`src/rtl/exe_stage_mc.sv`:
```
// Execute stage: single-cycle ALU plus an optional radix-2 shift-add multiplier.
// Owns the NZCV status register and a valid/ready output register that holds
// alu_res/branch_addr until the downstream stage takes them.
module exe_stage_mc #(
    parameter int XLEN   = 32,
    parameter int IMM_W  = 24,
    parameter int MUL_EN = 1
) (
    input  logic             clk,
    input  logic             rst,
    input  logic             in_valid,
    output logic             in_ready,
    input  logic [3:0]       exe_cmd,
    input  logic             mul,
    input  logic             s,
    input  logic             mem_r_en,
    input  logic             mem_w_en,
    input  logic [XLEN-1:0]  pc,
    input  logic [XLEN-1:0]  val1,
    input  logic [XLEN-1:0]  val2,
    input  logic [IMM_W-1:0] signed_imm,
    output logic             out_valid,
    input  logic             out_ready,
    output logic [XLEN-1:0]  alu_res,
    output logic [XLEN-1:0]  branch_addr,
    output logic             n,
    output logic             z,
    output logic             c,
    output logic             v
);
    localparam int CNT_W = $clog2(XLEN + 1);

    localparam logic [3:0] CMD_MOV = 4'b0001;
    localparam logic [3:0] CMD_MVN = 4'b1001;
    localparam logic [3:0] CMD_ADD = 4'b0010;
    localparam logic [3:0] CMD_ADC = 4'b0011;
    localparam logic [3:0] CMD_SUB = 4'b0100;
    localparam logic [3:0] CMD_SBC = 4'b0101;
    localparam logic [3:0] CMD_AND = 4'b0110;
    localparam logic [3:0] CMD_ORR = 4'b0111;
    localparam logic [3:0] CMD_EOR = 4'b1000;

    typedef enum logic [0:0] {ST_IDLE = 1'b0, ST_MUL = 1'b1} state_t;

    state_t            state_r, state_nx_s;
    logic [CNT_W-1:0]  cnt_r;
    logic [XLEN-1:0]   mcand_r, mplier_r, acc_r, bt_mul_r;
    logic              s_mul_r;

    logic              accept_s, mem_s, is_mul_s, mul_done_s, flag_ld_s;
    logic [3:0]        cmd_s;
    logic [XLEN-1:0]   op_b_s, res_s, sext_s, bt_s;
    logic [XLEN:0]     sum_s;
    logic              cin_s, ov_s;
    logic              n_s, z_s, c_s, v_s;

    // Handshake: accept only in IDLE when the output register is free or draining.
    always_comb begin
        in_ready   = (state_r == ST_IDLE) && (!out_valid || out_ready);
        accept_s   = in_valid && in_ready;
        mem_s      = mem_r_en || mem_w_en;
        is_mul_s   = mul && (MUL_EN != 0) && !mem_s;
        mul_done_s = (state_r == ST_MUL) && (cnt_r == CNT_W'(XLEN));
    end

    // Command decode: address calculations force ADD; MUL without a multiplier is MOV.
    always_comb begin
        if (mem_s) begin
            cmd_s = CMD_ADD;
        end else if (mul) begin
            cmd_s = CMD_MOV;
        end else begin
            cmd_s = exe_cmd;
        end
    end

    // Single-cycle ALU: one XLEN+1 adder serves ADD/ADC/SUB/SBC (subtract = add ~b).
    always_comb begin
        op_b_s    = ((cmd_s == CMD_SUB) || (cmd_s == CMD_SBC)) ? ~val2 : val2;
        case (cmd_s)
            CMD_ADC, CMD_SBC: cin_s = c;
            CMD_SUB:          cin_s = 1'b1;
            default:          cin_s = 1'b0;
        endcase
        sum_s     = {1'b0, val1} + {1'b0, op_b_s} + {{XLEN{1'b0}}, cin_s};
        ov_s      = (val1[XLEN-1] == op_b_s[XLEN-1]) && (sum_s[XLEN-1] != val1[XLEN-1]);
        res_s     = '0;
        c_s       = c;
        v_s       = v;
        flag_ld_s = s && !mem_s;
        case (cmd_s)
            CMD_MOV: res_s = val2;
            CMD_MVN: res_s = ~val2;
            CMD_AND: res_s = val1 & val2;
            CMD_ORR: res_s = val1 | val2;
            CMD_EOR: res_s = val1 ^ val2;
            CMD_ADD, CMD_ADC, CMD_SUB, CMD_SBC: begin
                res_s = sum_s[XLEN-1:0];
                c_s   = sum_s[XLEN];
                v_s   = ov_s;
            end
            default: begin
                res_s     = '0;
                flag_ld_s = 1'b0;
            end
        endcase
        n_s = res_s[XLEN-1];
        z_s = (res_s == '0);
    end

    // Branch target: pc + sign-extended word offset, wrapping at XLEN bits.
    always_comb begin
        sext_s = {{(XLEN-IMM_W){signed_imm[IMM_W-1]}}, signed_imm};
        bt_s   = pc + (sext_s << 2);
    end

    // FSM next state: enter MUL on a multiply accept, leave once XLEN bits are done.
    always_comb begin
        state_nx_s = state_r;
        case (state_r)
            ST_IDLE: begin
                if (accept_s && is_mul_s) begin
                    state_nx_s = ST_MUL;
                end else begin
                    state_nx_s = ST_IDLE;
                end
            end
            ST_MUL: begin
                if (mul_done_s) begin
                    state_nx_s = ST_IDLE;
                end else begin
                    state_nx_s = ST_MUL;
                end
            end
            default: state_nx_s = ST_IDLE;
        endcase
    end

    // FSM state register.
    always_ff @(posedge clk or negedge rst) begin
        if (!rst) begin
            state_r <= ST_IDLE;
        end else begin
            state_r <= state_nx_s;
        end
    end

    // Multiplier datapath: one multiplier bit per cycle into a low-half accumulator.
    always_ff @(posedge clk or negedge rst) begin
        if (!rst) begin
            cnt_r    <= '0;
            mcand_r  <= '0;
            mplier_r <= '0;
            acc_r    <= '0;
            bt_mul_r <= '0;
            s_mul_r  <= 1'b0;
        end else if (accept_s && is_mul_s) begin
            cnt_r    <= '0;
            mcand_r  <= val1;
            mplier_r <= val2;
            acc_r    <= '0;
            bt_mul_r <= bt_s;
            s_mul_r  <= s;
        end else if ((state_r == ST_MUL) && !mul_done_s) begin
            cnt_r    <= cnt_r + CNT_W'(1);
            mcand_r  <= mcand_r << 1;
            mplier_r <= mplier_r >> 1;
            acc_r    <= acc_r + (mplier_r[0] ? mcand_r : '0);
        end
    end

    // Output register and flags: load on completion, clear valid on a plain drain.
    always_ff @(posedge clk or negedge rst) begin
        if (!rst) begin
            out_valid   <= 1'b0;
            alu_res     <= '0;
            branch_addr <= '0;
            n           <= 1'b0;
            z           <= 1'b0;
            c           <= 1'b0;
            v           <= 1'b0;
        end else if (accept_s && !is_mul_s) begin
            out_valid   <= 1'b1;
            alu_res     <= res_s;
            branch_addr <= bt_s;
            if (flag_ld_s) begin
                n <= n_s;
                z <= z_s;
                c <= c_s;
                v <= v_s;
            end
        end else if (mul_done_s) begin
            out_valid   <= 1'b1;
            alu_res     <= acc_r;
            branch_addr <= bt_mul_r;
            if (s_mul_r) begin
                n <= acc_r[XLEN-1];
                z <= (acc_r == '0);
            end
        end else if (out_ready) begin
            out_valid <= 1'b0;
        end
    end
endmodule
```
`config.mk`:
```
export PLATFORM = ihp-sg13g2
export DESIGN_NAME = exe_stage_mc
export DESIGN_NICKNAME = d
export VERILOG_FILES = /design/src/rtl/exe_stage_mc.sv
export SDC_FILE = /design/constraint.sdc
export NUM_CORES = 1
export LEC_CHECK = 0
export CORE_ASPECT_RATIO = 0.9
export CORE_MARGIN = 20
export CORE_UTILIZATION = 40
export DETAILED_ROUTE_END_ITERATION = 10
export DONT_BUFFER_PORTS = 1
export GPL_TIMING_DRIVEN = 0
export PLACE_DENSITY = 0.63
export RECOVER_POWER = 25
export SKIP_CTS_REPAIR_TIMING = 1
export SKIP_LAST_GASP = 1
export SLEW_MARGIN = 10
export SYNTH_ARGS = -nofsm -noshare
export SYNTH_HDL_FRONTEND = slang
export SYNTH_SLANG_ARGS = --single-unit
export TNS_END_PERCENT = 1
```
`constraint.sdc`:
```
create_clock -name clk -period 5.7 [get_ports clk]
set_input_delay 0.285 -clock clk [delete_from_list [all_inputs] [get_ports clk]]
set_output_delay 0.285 -clock clk [all_outputs]
set_load 0.02 [all_outputs]
```
==> run_results.csv, run 1 <==
group,metric,value,unit
worst_setup_path,r2r_setup_slack,1.95,ns
synthesis,avgSynthCellArea,12.7,um^2
worst_setup_path,arrival,5.46,ns
hold_path,worstHoldPathType,"input pin to register",
cts,root_buffer,"buf_16",
cells_and_area,layout_common_cells,"buf_1 (512), o21ai_1 (362), nand2_1 (302)",
place,dp_hpwl,91200,um
worst_setup_path,critical_path_depth,26,
global_route,grt_max_degree,206,
worst_setup_path,crit_slowest_cell,"buf_1",
power_and_ir_drop,p_switching,2290,uW
global_route,antenna_found_initial,0,
floorplan,num_rows,72,
power_and_ir_drop,switching_share,0.340,
cts,cts_buffers,31,
worst_setup_path,cp_num_buf_inv,17,
place,port-buffer-count,0,
cells_and_area,area_growth,8.25,%
timing,fmax,187,MHz
cts,clkLatencyLatePin,0.26,ns
detailed_routing,drc_errors,0,
detailed_routing,drtIter0Drc,1588,
timing,final_hold_viol_count,0,
power_and_ir_drop,p_leak,3.08,uW
place,dp_cells,2882,
floorplan,die_h,318,um
cells_and_area,diodes,0,
timing,relSlewSlack,0.774,
timing,drv_slew,0,
global_route,grt_pass1_vias,19900,
cts,cts_max_level,2,
worst_setup_path,max_stage_delay,0.32,ns
floorplan,initial_core_util,0.409,
global_route,grtUsageTotal,0.124,
cells_and_area,fillers,5281,
power_and_ir_drop,pwr_density_cell,182,nW/um^2
power_and_ir_drop,internal_power,4450,uW
power_and_ir_drop,power_frac_seq,0.470,
place,gp_congestion,0.528,
worst_setup_path,reg2regPathDepth,16,
synthesis,ys_types,32,
worst_setup_path,r2r-end,"acc_r[30]",
floorplan,die_x,349,um
worst_setup_path,cp-startpoint,"mem_r_en",
synthesis,synth_nets,2834,
timing,tightestPinTransition,0.567,ns
timing,fin_tns_setup,0,ns
cts,path_clk_slew,0.03,ns
cts,cts_tree,"built",
cells_and_area,final_nets,3047,
synthesis,ys_seq_area_frac,0.293,
run_status,status,"finished, final reports clean",
detailed_routing,drt_first_pass_iters,5,
floorplan,core,83900,um^2
global_route,grt_first_pass_wirelength,157000,um
worst_setup_path,cpLargestDelayFamily,"buffers and inverters",
worst_setup_path,crit_required,5.82,ns
power_and_ir_drop,combPwrFrac,0.335,
floorplan,die-area,111000,um^2
synthesis,synth_top_flop_cell,"dfrbpq_1",
timing,rsz0062_at_grt,"no",
timing,skew,0.0124,ns
detailed_routing,wl,110000,um
timing,drv_fanout,0,
timing,finalCriticalPeriod,5.34,ns
synthesis,ys_seq_elements,205,
worst_setup_path,crit_type,"input pin to register",
global_route,gr-total-overflow,0,
worst_setup_path,crit_fanout,8,
synthesis,syn_inst,2702,
timing,setup_viol,0,
detailed_routing,vias,20900,
detailed_routing,wl_per_cell,37.6,um
power_and_ir_drop,ir_drop,4.37,mV
worst_setup_path,end_kind,"register",
synthesis,synth_warnings,1,
cells_and_area,final_common_cell,"buf_1",
worst_setup_path,crit_end,"z",
worst_setup_path,start_kind,"input pin",
timing,period_share,0.937,
cts,clockBufferDepth,3,
cells_and_area,layout-drive-gt1-share,0.0264,
worst_setup_path,rr_startpoint,"mplier_r[0]",
hold_path,min_from,"pc[1]",
floorplan,ios,202,
detailed_routing,via_per_inst,7.18,
power_and_ir_drop,clock_power_share,0.195,
floorplan,taps,0,
cts,cts_sinks,205,
detailed_routing,ant_nets,0,
flow_run,cap_violations,0,
cells_and_area,fin_cells,2916,
worst_setup_path,critPathMostFrequentCell,"buf_1",
synthesis,syn_area,34300,um^2
cells by family (layout without fill, tap and decap cells):
kind of cell / after synthesis / in the layout / share of synthesized area
buf+inv: 502 / 716 / 0.107
simple gates: 907 / 907 / 0.232
flops: 205 / 205 / 0.293
mux: 103 / 103 / 0.0545
compound gates: 779 / 779 / 0.227
xor+xnor: 206 / 206 / 0.0872
state kept, by name, indices dropped and copies added, names as in the netlist, 6 cells and up:
signal,cells
cnt_r,6
branch_addr,32
alu_res,32
mcand_r,32
mplier_r,32
bt_mul_r,32
acc_r,32
layer usage:
layer / up-vias / wire length [um] / track usage
Metal1: 9878 / - / -
Metal2: 9786 / 47300 / 0.268
Metal3: 1154 / 52500 / 0.219
Metal4: 118 / 8000 / 0.0102
Metal5: - / 1970 / 0.00426
final cells by class:
type | count | area, um^2 | share of cell area
inverter | 135 | 735 | 0.0198
timing repair buffer | 180 | 1310 | 0.0352
buffer | 367 | 2930 | 0.0789
clock buffer | 34 | 1520 | 0.0410
sequential | 205 | 10000 | 0.271
multi-input combinational | 1995 | 20600 | 0.555
worst min-delay path by stage:
stage                     slack, ns      endpoint  depth (start not counted)
after detailed placement       0.28  bt_mul_r[25]                          2
after floorplan                0.26  bt_mul_r[10]                          2
after global placement         0.27   bt_mul_r[5]                          2
final                          0.16   bt_mul_r[1]                          1
after global routing           0.14       s_mul_r                          1
after CTS                      0.14   bt_mul_r[1]                          1
synth_stat cells (28+ instances only):
cell type | instances | share of area
a21o_1 | 54 | 0.020
a21oi_1 | 195 | 0.052
a221oi_1 | 58 | 0.025
a22oi_1 | 110 | 0.035
and2_1 | 63 | 0.017
buf_1 | 332 | 0.070
dfrbpq_1 | 205 | 0.29
inv_1 | 135 | 0.021
mux2_1 | 103 | 0.055
nand2_1 | 302 | 0.064
nand2b_1 | 28 | 0.0074
nand3_1 | 95 | 0.025
nand4_1 | 37 | 0.012
nor2_1 | 155 | 0.033
nor3_1 | 57 | 0.015
nor4_1 | 49 | 0.016
o21ai_1 | 362 | 0.096
xnor2_1 | 153 | 0.065
xor2_1 | 53 | 0.022
stage by stage:
step | util | hold WS, ns | power, uW | setup WS, ns | cell area [um^2]
2_1_floorplan | - | 0.262 | 4530 | 2.64 | 34300
3_3_place_gp | 0.409 | 0.271 | 5180 | 1.64 | 34300
3_5_place_dp | 0.424 | 0.276 | 5380 | 0.0259 | 35600
4_1_cts | 0.442 | 0.139 | 6690 | 0.313 | 37100
5_1_grt | 0.442 | 0.138 | 7050 | 0.0275 | 37100
6_report | 0.442 | 0.161 | 6740 | 0.360 | 37100
power groups by stage:
stage / logic (uW) / clock network [uW] / registers, uW
floorplan: 1480 / 0 / 3050
global placement: 1980 / 0 / 3190
detailed placement: 2180 / 0 / 3200
CTS: 2190 / 1310 / 3190
global route: 2460 / 1360 / 3220
finish: 2260 / 1310 / 3170
Power figures use the tool's default switching activity.
==> run 2, diff against run 1 <==
--- a/config.mk
+++ b/config.mk
@@ -5,8 +5,8 @@
 export SDC_FILE = /design/constraint.sdc
 export NUM_CORES = 1
 export LEC_CHECK = 0
+export ABC_CLOCK_PERIOD_IN_PS = 5700
 export CORE_ASPECT_RATIO = 0.9
-export CORE_MARGIN = 20
 export CORE_UTILIZATION = 40
 export DETAILED_ROUTE_END_ITERATION = 10
 export DONT_BUFFER_PORTS = 1
==> run_results.csv, run 2 (synthesized netlist as in run 1, its figures left out) <==
group,metric,value,unit
run_status,status,"finished, final reports clean",
place,place_ws,0.313,ns
cts,cts_tree,"built",
power_and_ir_drop,internal_power,4450,uW
global_route,grt_max_degree,206,
timing,rsz0062_at_grt,"no",
timing,drv_fanout,0,
cells_and_area,diodes,0,
cells_and_area,final_nets,3047,
worst_setup_path,r2r_setup_slack,1.76,ns
timing,setup_viol,0,
timing,whs,0.163,ns
global_route,gr-total-overflow,0,
cts,path_clk_slew,0.03,ns
timing,finalCriticalPeriod,5.22,ns
global_route,grt_pass1_vias,19900,
cells_and_area,design_area,37100,um^2
power_and_ir_drop,ir_drop,3.38,mV
flow_run,cap_violations,0,
cells_and_area,layout-drive-gt1-share,0.0264,
floorplan,taps,0,
worst_setup_path,crit_slowest_cell,"buf_1",
power_and_ir_drop,combPwrFrac,0.335,
timing,final_hold_viol_count,0,
place,gp_congestion,0.520,
floorplan,die_x,344,um
worst_setup_path,arrival,5.33,ns
worst_setup_path,crit_type,"input pin to register",
timing,period_share,0.916,
detailed_routing,drt_first_pass_iters,6,
global_route,grt_first_pass_wirelength,156000,um
detailed_routing,wl,109000,um
floorplan,die-area,107000,um^2
worst_setup_path,max_stage_delay,0.37,ns
place,port-buffer-count,0,
worst_setup_path,end_kind,"register",
worst_setup_path,start_kind,"input pin",
cts,root_buffer,"buf_16",
cts,clkLatencyLatePin,0.26,ns
timing,drv_slew,0,
cells_and_area,area_growth,8.25,%
timing,fmax,192,MHz
detailed_routing,via_per_inst,7.14,
cts,cts_max_level,2,
cts,cts_buffers,31,
power_and_ir_drop,p_leak,3.15,uW
floorplan,num_rows,73,
detailed_routing,vias,20800,
place,post_dp_cell_area,35600,um^2
worst_setup_path,rr_startpoint,"mplier_r[0]",
global_route,grtUsageTotal,0.128,
detailed_routing,wl_metal2,47200,um
worst_setup_path,critPathMostFrequentCell,"buf_1",
cts,cts_sinks,205,
power_and_ir_drop,pwr_density_cell,181,nW/um^2
cts,clockBufferDepth,3,
hold_path,hold_end,"s_mul_r",
hold_path,min_from,"s",
cells_and_area,final_common_cell,"buf_1",
cells_and_area,layout_common_cells,"buf_1 (512), o21ai_1 (362), nand2_1 (302)",
detailed_routing,drtIter0Drc,1650,
detailed_routing,wl_per_cell,37.4,um
worst_setup_path,reg2regPathDepth,16,
floorplan,die_h,313,um
worst_setup_path,cp_num_buf_inv,17,
power_and_ir_drop,power_frac_seq,0.470,
power_and_ir_drop,p_switching,2280,uW
hold_path,worstHoldPathType,"input pin to register",
global_route,antenna_found_initial,0,
worst_setup_path,cpLargestDelayFamily,"buffers and inverters",
power_and_ir_drop,switching_share,0.339,
cells_and_area,fillers,5379,
timing,tightestPinTransition,0.648,ns
detailed_routing,wl_metal3,52500,um
place,dp_hpwl,90700,um
floorplan,initial_core_util,0.403,
detailed_routing,ant_nets,0,
hold_path,hold_depth,1,
detailed_routing,drc_errors,0,
power_and_ir_drop,clock_power_share,0.196,
timing,skew,0.00710,ns
worst_setup_path,crit_required,5.81,ns
timing,worst_slack,0.480,ns
floorplan,core,85000,um^2
timing,relSlewSlack,0.741,
floorplan,ios,202,
detailed_routing,metal4WireLength,7620,um
timing,fin_tns_setup,0,ns
worst_setup_path,crit_fanout,8,
worst_setup_path,r2r-end,"acc_r[0]",
[run 2: per-stage QoR]
| stage | instances | power, uW | utilization |
|---|---|---|---|
| final | 2916 | 6730 | 0.436 |
| after global routing | 2916 | 7030 | 0.436 |
| after CTS | 2916 | 6680 | 0.436 |
| after detailed placement | 2882 | 5370 | 0.419 |
| after global placement | 2702 | 5170 | 0.403 |
| after floorplan | 2702 | 4530 | - |
[run 2: area by class of cell]
class / count / area (um^2) / share of cell area
Multi-Input combinational cell: 1995 / 20600 / 0.555
Clock buffer: 34 / 1520 / 0.0410
Buffer: 367 / 2930 / 0.0789
Inverter: 135 / 735 / 0.0198
Sequential cell: 205 / 10000 / 0.271
Timing Repair Buffer: 180 / 1310 / 0.0352
[run 2: power by group through the flow]
stage               clock [uW]  combinational, uW  sequential (uW)
CTS                       1310               2190             3180
floorplan                    0               1480             3050
global placement             0               1980             3190
detailed placement           0               2180             3190
global route              1360               2440             3220
finish                    1320               2250             3160
[run 2: worst max-delay path by stage]
stage                   from  endpoint  slack (ns)  cells after the start
floorplan           mem_r_en         z        2.64                     21
global placement    mem_r_en         z        1.59                     18
detailed placement  mem_r_en         z        0.31                     25
CTS                 mem_r_en         z        0.58                     25
global route        mem_r_en         z        0.26                     25
finish              mem_r_en         z        0.48                     25
[run 2: per-layer routing]
layer	up-vias	GRT usage	share of wire
Metal1	9858	-	-
Metal2	9731	0.276	0.43
Metal3	1144	0.224	0.48
Metal4	92	0.0101	0.070
Metal5	-	0.00532	0.016
